File: src/rtl/fix_timer_pkg.sv
`default_nettype none
// ============================================================================
// fix_timer_pkg : shared types and defaults for the FIX session liveness engine
// Revision      : 1.0
// ============================================================================
package fix_timer_pkg;

    typedef enum logic [1:0] {
        REQ_NONE = 2'd0,
        REQ_HB   = 2'd1,
        REQ_TR   = 2'd2,
        REQ_TO   = 2'd3
    } req_type_t;

    typedef enum logic [1:0] {
        IDLE      = 2'd0,
        ACTIVE    = 2'd1,
        TEST_SENT = 2'd2,
        TIMED_OUT = 2'd3
    } host_state_t;

    localparam int c_DEFAULT_TICK_DIV = 1000;
    localparam int c_DEFAULT_GRACE    = 1;

endpackage
`default_nettype wire

File: src/rtl/fix_host_timer.sv
`default_nettype none
// ============================================================================
// fix_host_timer : one host's liveness FSM, tx/rx idle counters and pend flags
// Revision       : 1.0
// ============================================================================
module fix_host_timer
    import fix_timer_pkg::*;
#(
    parameter int HB_WIDTH = 8,
    parameter int GRACE    = c_DEFAULT_GRACE
) (
    input  logic                clk,
    input  logic                rst,
    input  logic                up_i,
    input  logic [HB_WIDTH-1:0] interval_i,
    input  logic                tick_i,
    input  logic                rx_i,
    input  logic                tx_i,
    input  logic                acc_hb_i,
    input  logic                acc_tr_i,
    input  logic                acc_to_i,
    output logic                hb_pend_o,
    output logic                tr_pend_o,
    output logic                to_pend_o,
    output logic                timed_out_o
);

    host_state_t         state_q, state_d;
    logic [HB_WIDTH-1:0] tx_cnt_q, tx_cnt_d;
    logic [HB_WIDTH-1:0] rx_cnt_q, rx_cnt_d;
    logic                hb_pend_q, hb_pend_d;
    logic                tr_pend_q, tr_pend_d;
    logic                to_pend_q, to_pend_d;

    logic [HB_WIDTH:0]   w_thr_wide;
    logic [HB_WIDTH-1:0] w_tr_thr;
    logic [HB_WIDTH-1:0] w_tx_inc;
    logic [HB_WIDTH-1:0] w_rx_inc;
    logic                w_run;

    // Clamp interval+GRACE so a saturated rx counter can still reach it.
    assign w_thr_wide = {1'b0, interval_i} + (HB_WIDTH+1)'(GRACE);
    assign w_tr_thr   = w_thr_wide[HB_WIDTH] ? '1 : w_thr_wide[HB_WIDTH-1:0];
    assign w_tx_inc   = (tx_cnt_q == '1) ? tx_cnt_q : tx_cnt_q + 1'b1;
    assign w_rx_inc   = (rx_cnt_q == '1) ? rx_cnt_q : rx_cnt_q + 1'b1;
    assign w_run      = tick_i && (interval_i != '0);

    always_comb begin
        state_d   = state_q;
        tx_cnt_d  = tx_cnt_q;
        rx_cnt_d  = rx_cnt_q;
        hb_pend_d = hb_pend_q;
        tr_pend_d = tr_pend_q & ~acc_tr_i;
        to_pend_d = to_pend_q & ~acc_to_i;
        case (state_q)
            IDLE: begin
                tx_cnt_d  = '0;
                rx_cnt_d  = '0;
                hb_pend_d = 1'b0;
                tr_pend_d = 1'b0;
                to_pend_d = 1'b0;
                if (up_i) state_d = ACTIVE;
            end
            ACTIVE, TEST_SENT: begin
                if (tx_i || acc_hb_i) begin
                    tx_cnt_d  = '0;
                    hb_pend_d = 1'b0;
                end else if (w_run) begin
                    if (w_tx_inc >= interval_i) begin
                        tx_cnt_d  = '0;
                        hb_pend_d = 1'b1;
                    end else begin
                        tx_cnt_d = w_tx_inc;
                    end
                end
                if (rx_i) begin
                    rx_cnt_d = '0;
                    state_d  = ACTIVE;
                end else if (w_run) begin
                    if (state_q == ACTIVE && w_rx_inc >= w_tr_thr) begin
                        rx_cnt_d  = '0;
                        tr_pend_d = 1'b1;
                        state_d   = TEST_SENT;
                    end else if (state_q == TEST_SENT && w_rx_inc >= interval_i) begin
                        to_pend_d = 1'b1;
                        hb_pend_d = 1'b0;
                        tr_pend_d = 1'b0;
                        state_d   = TIMED_OUT;
                    end else begin
                        rx_cnt_d = w_rx_inc;
                    end
                end
            end
            TIMED_OUT: begin
                hb_pend_d = 1'b0;
                tr_pend_d = 1'b0;
            end
            default: state_d = IDLE;
        endcase
        // Session drop overrides everything, including a timeout in flight.
        if (!up_i) begin
            state_d   = IDLE;
            tx_cnt_d  = '0;
            rx_cnt_d  = '0;
            hb_pend_d = 1'b0;
            tr_pend_d = 1'b0;
            to_pend_d = 1'b0;
        end
    end

    always_ff @(posedge clk or posedge rst) begin
        if (rst) begin
            state_q   <= IDLE;
            tx_cnt_q  <= '0;
            rx_cnt_q  <= '0;
            hb_pend_q <= 1'b0;
            tr_pend_q <= 1'b0;
            to_pend_q <= 1'b0;
        end else begin
            state_q   <= state_d;
            tx_cnt_q  <= tx_cnt_d;
            rx_cnt_q  <= rx_cnt_d;
            hb_pend_q <= hb_pend_d;
            tr_pend_q <= tr_pend_d;
            to_pend_q <= to_pend_d;
        end
    end

    assign hb_pend_o   = hb_pend_q;
    assign tr_pend_o   = tr_pend_q;
    assign to_pend_o   = to_pend_q;
    assign timed_out_o = (state_q == TIMED_OUT);

endmodule
`default_nettype wire

File: src/rtl/fix_session_timer.sv
`default_nettype none
// ============================================================================
// fix_session_timer : multi-host FIX heartbeat/test-request/timeout engine
// Revision          : 1.0
// ============================================================================
module fix_session_timer
    import fix_timer_pkg::*;
#(
    parameter int NUM_HOST        = 8,
    parameter int HOST_ADDR_WIDTH = 3,
    parameter int TICK_DIV        = c_DEFAULT_TICK_DIV,
    parameter int HB_WIDTH        = 8,
    parameter int GRACE           = c_DEFAULT_GRACE
) (
    input  logic                       clk,
    input  logic                       rst,
    input  logic [NUM_HOST-1:0]        session_up_i,
    input  logic [HB_WIDTH-1:0]        hb_interval_i,
    input  logic                       rx_msg_i,
    input  logic [HOST_ADDR_WIDTH-1:0] rx_host_i,
    input  logic                       tx_msg_i,
    input  logic [HOST_ADDR_WIDTH-1:0] tx_host_i,
    output logic                       req_valid_o,
    output logic [1:0]                 req_type_o,
    output logic [HOST_ADDR_WIDTH-1:0] req_host_o,
    input  logic                       req_ready_i,
    output logic                       sec_tick_o,
    output logic [NUM_HOST-1:0]        timed_out_o
);

    localparam int c_PW = (TICK_DIV > 1) ? $clog2(TICK_DIV) : 1;
    localparam int c_AW = HOST_ADDR_WIDTH + 1;

    logic [c_PW-1:0]            presc_q;
    logic                       w_tick;

    logic                       req_valid_q;
    req_type_t                  req_type_q;
    logic [HOST_ADDR_WIDTH-1:0] req_host_q;
    logic [HOST_ADDR_WIDTH-1:0] rr_ptr_q;

    logic [NUM_HOST-1:0]        w_hb_avail, w_tr_avail, w_to_avail, w_any;
    logic                       w_accept, w_load, w_found;
    req_type_t                  w_sel_type;
    logic [HOST_ADDR_WIDTH-1:0] w_sel_host, w_rr_idx, w_ptr_next;
    logic [c_AW-1:0]            w_rr_sum;

    assign w_tick     = (presc_q == c_PW'(TICK_DIV - 1));
    assign sec_tick_o = w_tick;

    always_ff @(posedge clk or posedge rst) begin
        if (rst)         presc_q <= '0;
        else if (w_tick) presc_q <= '0;
        else             presc_q <= presc_q + 1'b1;
    end

    assign w_accept = req_valid_q & req_ready_i;
    assign w_load   = ~req_valid_q | req_ready_i;

    generate
        for (genvar h = 0; h < NUM_HOST; h++) begin : g_host
            logic w_acc_here, w_acc_hb, w_acc_tr, w_acc_to;
            logic w_hb, w_tr, w_to;

            assign w_acc_here = w_accept && (req_host_q == HOST_ADDR_WIDTH'(h));
            assign w_acc_hb   = w_acc_here && (req_type_q == REQ_HB || req_type_q == REQ_TR);
            assign w_acc_tr   = w_acc_here && (req_type_q == REQ_TR);
            assign w_acc_to   = w_acc_here && (req_type_q == REQ_TO);

            fix_host_timer #(
                .HB_WIDTH (HB_WIDTH),
                .GRACE    (GRACE)
            ) u_host (
                .clk         (clk),
                .rst         (rst),
                .up_i        (session_up_i[h]),
                .interval_i  (hb_interval_i),
                .tick_i      (w_tick),
                .rx_i        (rx_msg_i && (rx_host_i == HOST_ADDR_WIDTH'(h))),
                .tx_i        (tx_msg_i && (tx_host_i == HOST_ADDR_WIDTH'(h))),
                .acc_hb_i    (w_acc_hb),
                .acc_tr_i    (w_acc_tr),
                .acc_to_i    (w_acc_to),
                .hb_pend_o   (w_hb),
                .tr_pend_o   (w_tr),
                .to_pend_o   (w_to),
                .timed_out_o (timed_out_o[h])
            );

            // Hide flags being cleared by this cycle's acceptance so a
            // back-to-back load never re-sends the request just consumed.
            assign w_hb_avail[h] = w_hb & ~w_acc_hb;
            assign w_tr_avail[h] = w_tr & ~w_acc_tr;
            assign w_to_avail[h] = w_to & ~w_acc_to;
            assign w_any[h]      = w_hb_avail[h] | w_tr_avail[h] | w_to_avail[h];
        end
    endgenerate

    always_comb begin
        w_found    = 1'b0;
        w_sel_host = '0;
        w_sel_type = REQ_NONE;
        w_rr_sum   = '0;
        w_rr_idx   = '0;
        for (int i = 0; i < NUM_HOST; i++) begin
            w_rr_sum = {1'b0, rr_ptr_q} + c_AW'(i);
            if (w_rr_sum >= c_AW'(NUM_HOST)) w_rr_sum = w_rr_sum - c_AW'(NUM_HOST);
            w_rr_idx = w_rr_sum[HOST_ADDR_WIDTH-1:0];
            if (!w_found && w_any[w_rr_idx]) begin
                w_found    = 1'b1;
                w_sel_host = w_rr_idx;
                if (w_to_avail[w_rr_idx])      w_sel_type = REQ_TO;
                else if (w_tr_avail[w_rr_idx]) w_sel_type = REQ_TR;
                else                           w_sel_type = REQ_HB;
            end
        end
    end

    assign w_ptr_next = (w_sel_host == HOST_ADDR_WIDTH'(NUM_HOST - 1)) ? '0 : w_sel_host + 1'b1;

    always_ff @(posedge clk or posedge rst) begin
        if (rst) begin
            req_valid_q <= 1'b0;
            req_type_q  <= REQ_NONE;
            req_host_q  <= '0;
            rr_ptr_q    <= '0;
        end else if (w_load) begin
            req_valid_q <= w_found;
            req_type_q  <= w_sel_type;
            req_host_q  <= w_sel_host;
            if (w_found) rr_ptr_q <= w_ptr_next;
        end
    end

    assign req_valid_o = req_valid_q;
    assign req_type_o  = req_type_q;
    assign req_host_o  = req_host_q;

endmodule
`default_nettype wire

File: config.mk
export PLATFORM = asap7
export DESIGN_NAME = fix_session_timer
export DESIGN_NICKNAME = d
export VERILOG_FILES = /design/src/rtl/fix_timer_pkg.sv /design/src/rtl/fix_host_timer.sv /design/src/rtl/fix_session_timer.sv
export SDC_FILE = /design/constraint.sdc
export NUM_CORES = 1
export LEC_CHECK = 0
export BUFFER_PORTS_ARGS = -buffer_cell BUFx2_ASAP7_75t_R
export CELL_PAD_IN_SITES_DETAIL_PLACEMENT = 2
export CELL_PAD_IN_SITES_GLOBAL_PLACEMENT = 2
export CORE_ASPECT_RATIO = 0.9
export CORE_UTILIZATION = 35
export CORNER = TC
export CTS_CLUSTER_SIZE = 12
export DETAILED_ROUTE_END_ITERATION = 8
export PLACE_DENSITY_LB_ADDON = 0.1
export REMOVE_ABC_BUFFERS = 1
export SLEW_MARGIN = 40
export SYNTH_ARGS = -nofsm -noshare
export SYNTH_HDL_FRONTEND = slang
export SYNTH_SLANG_ARGS = --single-unit
File: constraint.sdc
# times in ps, capacitances in fF
create_clock -name clk -period 1406 [get_ports clk]
set_input_delay 140.6 -clock clk [delete_from_list [all_inputs] [get_ports clk]]
set_output_delay 140.6 -clock clk [all_outputs]
set_load 2 [all_outputs]
==> flow_metrics.env, run 1 <==
export IMPL_status="finished, final reports clean"
export IMPL_power_density_nw_per_um2=3260
export IMPL_synthTopCellsByArea="DFFASRHQNx1, AO21x1, OA21x2, AND2x2, OAI22x1"
export IMPL_max_freq_mhz=1490
export IMPL_grt_pass1_vias=18754
export IMPL_synth_area_per_cell_um2=0.126
export IMPL_cts_tree="built"
export IMPL_fin_setup_tns_ps=0
export IMPL_drive_gt1_frac=0.299
export IMPL_cts_max_level=4
export IMPL_start_kind="flip-flop"
export IMPL_setup_viol=0
export IMPL_grt_ovfl_total=0
export IMPL_grt_busiest_layer="M2"
export IMPL_drc=0
export IMPL_die_x_um=30.2
export IMPL_clk_latency_ps=88
export IMPL_place_gp_congestion=0.597
export IMPL_max_cap_viol_count=0
export IMPL_power_frac_seq=0.192
export IMPL_ir_worst_vdd_mv=1.30
export IMPL_ys_ff_latch=187
export IMPL_fin_crit_ps=669
export IMPL_ys_warnings_count=1
export IMPL_cp_arrival_ps=731
export IMPL_r2r_end="rr_ptr_q[2]$_DFFE_PP0P_"
export IMPL_routed_wl_um=7750
export IMPL_netlist_area_um2=251
export IMPL_end_kind="flip-flop"
export IMPL_cts_resized=0
export IMPL_root_buffer="BUFx8"
export IMPL_hold_class="input pin to asynchronous set/reset pin"
export IMPL_hold_viol=0
export IMPL_grt_setup_unrepaired="false"
export IMPL_fin_util=0.382
export IMPL_path_clk_slew_ps=17
export IMPL_dp_cells=2361
export IMPL_vias_per_cell=8.65
export IMPL_track_usage=0.111
export IMPL_numCtsBuffers=17
export IMPL_grt_pass1_wl_um=11400
export IMPL_fin_cells=2395
export IMPL_grt_use_m3=0.226
export IMPL_io_buffers=41
export IMPL_drt_iter0_drc=436
export IMPL_switchingPower_w=0.000436
export IMPL_drtPass1Iterations=6
export IMPL_grt_max_degree=82
export IMPL_power_frac_clock=0.188
export IMPL_synth_top_area_share=0.282
export IMPL_num_vias=20708
export IMPL_crit_reg2reg_launch="req_type_o[0]$_DFFE_PP0P_"
export IMPL_dieArea_um2=828
export IMPL_netlist_instances=1998
export IMPL_switching_share=0.495
export IMPL_antenna_diode_count=0
export IMPL_m4_usage=0.0184
export IMPL_fin_ws_ps=737
export IMPL_synth_main_ff_cell="DFFASRHQNx1"
export IMPL_worstSetupPathType="flip-flop to flip-flop"
export IMPL_holdBufCountCts=0
export IMPL_io_pins=42
export IMPL_tightestPinTransition_ps=181
export IMPL_cp_data_required_time_ps=1468
export IMPL_start_util=0.355
export IMPL_synth_largest_area_cell="DFFASRHQNx1"
export IMPL_slew_violations=0
export IMPL_slew_headroom=0.435
export IMPL_p_leak_nw=208
export IMPL_area_growth_pct=7.74
export IMPL_final_cell_mix="DFFASRHQNx1, TIEHIx1, AO21x1"
export IMPL_post_route_period_util=0.476
export IMPL_reg2reg_slack_ps=737
export IMPL_fin_area_um2=270
export IMPL_crit_fanout=14
export IMPL_dp_hpwl_um=5810
export IMPL_post_cts_setup_buffer_count=0
export IMPL_coreArea_um2=708
export IMPL_clkSinkCount=187
export IMPL_m2_usage=0.277
export IMPL_antenna_left=0
export IMPL_reg2reg_depth=12
export IMPL_fp_row_count=93
export IMPL_placed_cell_area_um2=262
export IMPL_async_reset_ff_frac=1.00
export IMPL_clockBufferDepth=2
export IMPL_final_setup_skew_ps=12.9
export IMPL_internal_power_w=0.000444
export IMPL_wl_per_cell_um=3.24
export IMPL_ys_seq_area_frac=0.282
export IMPL_nFillCells=4320
export IMPL_pre_cts_ws_ps=719
export IMPL_fp_dieH_um=27.4
export IMPL_combPwrFrac=0.620
export IMPL_nets=2176
export IMPL_yosysUniqueCellTypes=44
how the worst max path moves through the flow:
stage                               from                                  endpoint  slack, ps
3_3_place_gp            hb_interval_i[7]  g_host[1].u_host.rx_cnt_q[1]$_DFFE_PP0P_        730
3_5_place_dp            hb_interval_i[1]  g_host[1].u_host.rx_cnt_q[1]$_DFFE_PP0P_        719
5_1_grt        req_type_o[0]$_DFFE_PP0P_                   rr_ptr_q[2]$_DFFE_PP0P_        726
4_1_cts        req_type_o[0]$_DFFE_PP0P_                   rr_ptr_q[2]$_DFFE_PP0P_        749
6_report       req_type_o[0]$_DFFE_PP0P_                   rr_ptr_q[2]$_DFFE_PP0P_        737
2_1_floorplan    rr_ptr_q[0]$_DFFE_PP0P_                   rr_ptr_q[2]$_DFFE_PP0P_        738
synth_stat cells, types with 68 or more instances:
cell / count
INVx1: 169
AND2x2: 131
OR3x1: 104
OA21x2: 147
NAND2x1: 108
AO21x1: 181
AOI21x1: 78
AND3x1: 68
BUFx2: 104
OR2x2: 73
DFFASRHQNx1: 187
NOR2x1: 91
kinds of logic after synthesis:
family,share of synthesized area
xor gates and xnor gates,0.0268
buffers and inverters,0.0640
AOI/OAI and AO/OA,0.347
and+or+nand+nor,0.253
other,0.000174
DFF,0.282
adders and majority gates,0.0267
power by group through the flow:
stage / clock [W] / sequential, W / combinational [W]
global route: 0.000174 / 0.000171 / 0.000569
floorplan: 0 / 0.000171 / 0.000450
global placement: 0 / 0.000171 / 0.000537
finish: 0.000165 / 0.000169 / 0.000545
detailed placement: 0 / 0.000172 / 0.000542
CTS: 0.000168 / 0.000169 / 0.000543
through the flow:
stage / hold slack (ps) / power, W
2_1_floorplan: 53.4 / 0.000621
3_3_place_gp: 55.6 / 0.000708
3_5_place_dp: 57.3 / 0.000713
4_1_cts: 60.4 / 0.000881
5_1_grt: 50.1 / 0.000914
6_report: 57.8 / 0.000880
cell type report:
cell class / count / area (um2) / area share
Sequential cell: 187 / 70.9 / 0.262
Clock inverter: 14 / 2.54 / 0.00938
Tap cell: 233 / 6.79 / 0.0251
Timing Repair Buffer: 57 / 4.91 / 0.0182
Multi-Input combinational cell: 1525 / 164 / 0.606
Inverter: 174 / 7.73 / 0.0286
Tie cell: 187 / 8.18 / 0.0303
Clock buffer: 18 / 5.38 / 0.0199
worst max-delay path: stages (launching register included):
cell and delay, ps:
DFFASRHQNx1 109, INVx1 79, OR5x1 74, AO21x1 34, OA33x2 48, AO32x1 44, AO221x1 42, OR2x2 28
OR5x1 62, AO22x2 42, AO31x2 24, XOR2x2 31, AO21x1 18
state kept, by name, indices dropped and copies added, names as in the netlist:
register,flops
rr_ptr_q,3
presc_q,10
g_host.u_host.tx_cnt_q,64
g_host.u_host.to_pend_o,8
g_host.u_host.state_q,16
g_host.u_host.rx_cnt_q,64
req_valid_o,1
g_host.u_host.tr_pend_o,8
req_host_o,3
g_host.u_host.hb_pend_o,8
req_type_o,2
per-layer routing:
metal | up-vias | part of all wire | wire length, um
M7 | - | 0 | 0
M6 | 0 | 0 | 0
M5 | 0 | 0.013 | 100
M4 | 68 | 0.054 | 415
M3 | 801 | 0.49 | 3840
M2 | 12430 | 0.44 | 3400
M1 | 7409 | - | -
(Power assumes the default switching activity.)
==> run 2: changes to the inputs <==
clock period = 670 ps   (was 1406 ps; I/O delays follow)
==> run 2 against run 1 <==
- cell area up 0.94%
- highest routed layer unchanged
- non-clock buffer count up 19
- worst setup slack worse by 660 ps
- sequential cell count unchanged
- largest power group unchanged
- clock power up 110%
- register-to-register slack worse by 660 ps
- global-route usage about the same
- via count up 1.0%
- maximum frequency up 14%
- count of clock-buffer cells in the layout up 4
- die area unchanged
==> flow_metrics.env, run 2 (synthesis results as in run 1) <==
export IMPL_fp_dieH_um=27.4
export IMPL_dp_hpwl_um=5850
export IMPL_hold_slack_ps=6.08
export IMPL_wl_per_cell_um=3.22
export IMPL_worstSetupPathType="flip-flop to flip-flop"
export IMPL_root_buffer="BUFx8"
export IMPL_track_usage=0.111
export IMPL_endpoint="g_host[5].u_host.rx_cnt_q[0]$_DFFE_PP0P_"
export IMPL_path_clk_slew_ps=15
export IMPL_crit_reg2reg_launch="g_host[5].u_host.rx_cnt_q[0]$_DFFE_PP0P_"
export IMPL_internal_power_w=0.000954
export IMPL_pre_cts_ws_ps=85.0
export IMPL_dieArea_um2=828
export IMPL_cts_max_level=4
export IMPL_routed_wl_um=7780
export IMPL_slew_headroom=0.539
export IMPL_m4_wirelength_um=468
export IMPL_power_density_nw_per_um2=6830
export IMPL_post_cts_setup_buffer_count=0
export IMPL_drt_iter0_drc=485
export IMPL_crit_fanout=11
export IMPL_reg2reg_slack_ps=81
export IMPL_slew_violations=0
export IMPL_grt_setup_unrepaired="false"
export IMPL_fin_setup_tns_ps=0
export IMPL_cp_cell_sequence="OR5x1 -> NOR2x1 -> AND3x1 -> AOI21x1 -> MAJx2 -> MAJx2 -> MAJx2 -> AO221x1 -> AO21x1 -> NAND2x1 -> OAI22x1"
export IMPL_grt_pass1_vias=18801
export IMPL_drc=0
export IMPL_fin_util=0.386
export IMPL_power_frac_clock=0.188
export IMPL_tightestPinTransition_ps=148
export IMPL_hold_class="input pin to asynchronous set/reset pin"
export IMPL_place_gp_congestion=0.595
export IMPL_clockBufferDepth=2
export IMPL_grt_max_degree=84
export IMPL_final_setup_skew_ps=14.0
export IMPL_area_growth_pct=8.76
export IMPL_wl_m3_um=3780
export IMPL_nFillCells=4287
export IMPL_post_route_period_util=0.880
export IMPL_antenna_left=0
export IMPL_r2r_end="g_host[5].u_host.rx_cnt_q[0]$_DFFE_PP0P_"
export IMPL_grt_ovfl_total=0
export IMPL_clk_latency_ps=90
export IMPL_io_buffers=41
export IMPL_grt_pass1_wl_um=11500
export IMPL_switchingPower_w=0.000909
export IMPL_numCtsBuffers=17
export IMPL_die_x_um=30.2
export IMPL_p_leak_nw=213
export IMPL_ir_worst_vdd_mv=2.53
export IMPL_power_frac_seq=0.186
export IMPL_clkSinkCount=187
export IMPL_drive_gt1_frac=0.305
export IMPL_combPwrFrac=0.626
export IMPL_max_cap_viol_count=0
export IMPL_hold_viol=0
export IMPL_cts_resized=0
export IMPL_final_cell_mix="DFFASRHQNx1, TIEHIx1, AO21x1"
export IMPL_io_pins=42
export IMPL_reg_top3="g_host.u_host.rx_cnt_q (64), g_host.u_host.tx_cnt_q (64), g_host.u_host.state_q (16)"
export IMPL_cpPeakStageDelay_ps=100
export IMPL_reg2reg_depth=11
export IMPL_m2_length_um=3410
export IMPL_start_kind="flip-flop"
export IMPL_status="finished, final reports clean"
export IMPL_nets=2195
export IMPL_cp_data_required_time_ps=747
export IMPL_fp_row_count=93
export IMPL_setup_viol=0
export IMPL_max_freq_mhz=1700
export IMPL_vias_per_cell=8.67
export IMPL_fin_crit_ps=589
export IMPL_start_util=0.355
export IMPL_holdBufCountCts=1
export IMPL_end_kind="flip-flop"
export IMPL_crit_path_top_delay_cell="DFFASRHQNx1"
export IMPL_finalPower_w=0.00186
export IMPL_antenna_diode_count=0
export IMPL_switching_share=0.488
export IMPL_cts_tree="built"
export IMPL_coreArea_um2=708
export IMPL_cp_arrival_ps=666
export IMPL_num_vias=20922
export IMPL_path_common_cell="MAJx2"
export IMPL_drtPass1Iterations=4
export IMPL_fin_ws_ps=80.6
export IMPL_startpoint="g_host[5].u_host.rx_cnt_q[0]$_DFFE_PP0P_"
-- run 2: per-layer routing --
layer | global-route usage | vias to the layer above | part of all wire
M7 | 0 | - | 0
M6 | 0 | 0 | 0
M5 | 0.0186 | 0 | 0.015
M4 | 0.0218 | 78 | 0.060
M3 | 0.221 | 841 | 0.49
M2 | 0.279 | 12557 | 0.44
M1 | - | 7446 | -
-- run 2: final cells by class --
cell class | instances | area, um2 | share of cell area
Clock inverter | 9 | 1.55 | 0.00566
Multi-Input combinational cell | 1525 | 164 | 0.601
Timing Repair Buffer | 76 | 7.79 | 0.0285
Tap cell | 233 | 6.79 | 0.0249
Inverter | 174 | 7.73 | 0.0283
Sequential cell | 187 | 70.9 | 0.260
Tie cell | 187 | 8.18 | 0.0300
Clock buffer | 22 | 6.04 | 0.0221
-- run 2: worst max-delay path, delay by kind of cell, from the launching register on --
| family | cells | cell delay [ps] |
|---|---|---|
| compound gates | 4 | 155 |
| fa+ha+maj | 3 | 95 |
| flops | 1 | 100 |
| simple gates | 4 | 224 |
-- run 2: worst min-delay path by stage --
stage                                                           to  slack (ps)  depth (start not counted)
after floorplan                               presc_q[0]$_DFF_PP0_          53                          0
after global placement                        presc_q[0]$_DFF_PP0_          56                          0
after detailed placement                      presc_q[0]$_DFF_PP0_          57                          0
after CTS                 g_host[5].u_host.rx_cnt_q[1]$_DFFE_PP0P_           2                          2
after global routing      g_host[2].u_host.tx_cnt_q[3]$_DFFE_PP0P_         0.1                          3
final                     g_host[2].u_host.tx_cnt_q[3]$_DFFE_PP0P_           6                          3
-- run 2: per-stage QoR --
| stage | instances | area [um2] |
|---|---|---|
| 2_1_floorplan | 2073 | 251 |
| 3_3_place_gp | 2375 | 263 |
| 3_5_place_dp | 2375 | 263 |
| 4_1_cts | 2407 | 271 |
| 5_1_grt | 2413 | 273 |
| 6_report | 2413 | 273 |
-- run 2: power by group through the flow --
stage / Combinational (W) / Clock (W) / Sequential (W)
floorplan: 0.000944 / 0 / 0.000359
global placement: 0.00115 / 0 / 0.000350
detailed placement: 0.00115 / 0 / 0.000352
CTS: 0.00116 / 0.000359 / 0.000347
global route: 0.00122 / 0.000370 / 0.000351
finish: 0.00117 / 0.000351 / 0.000347
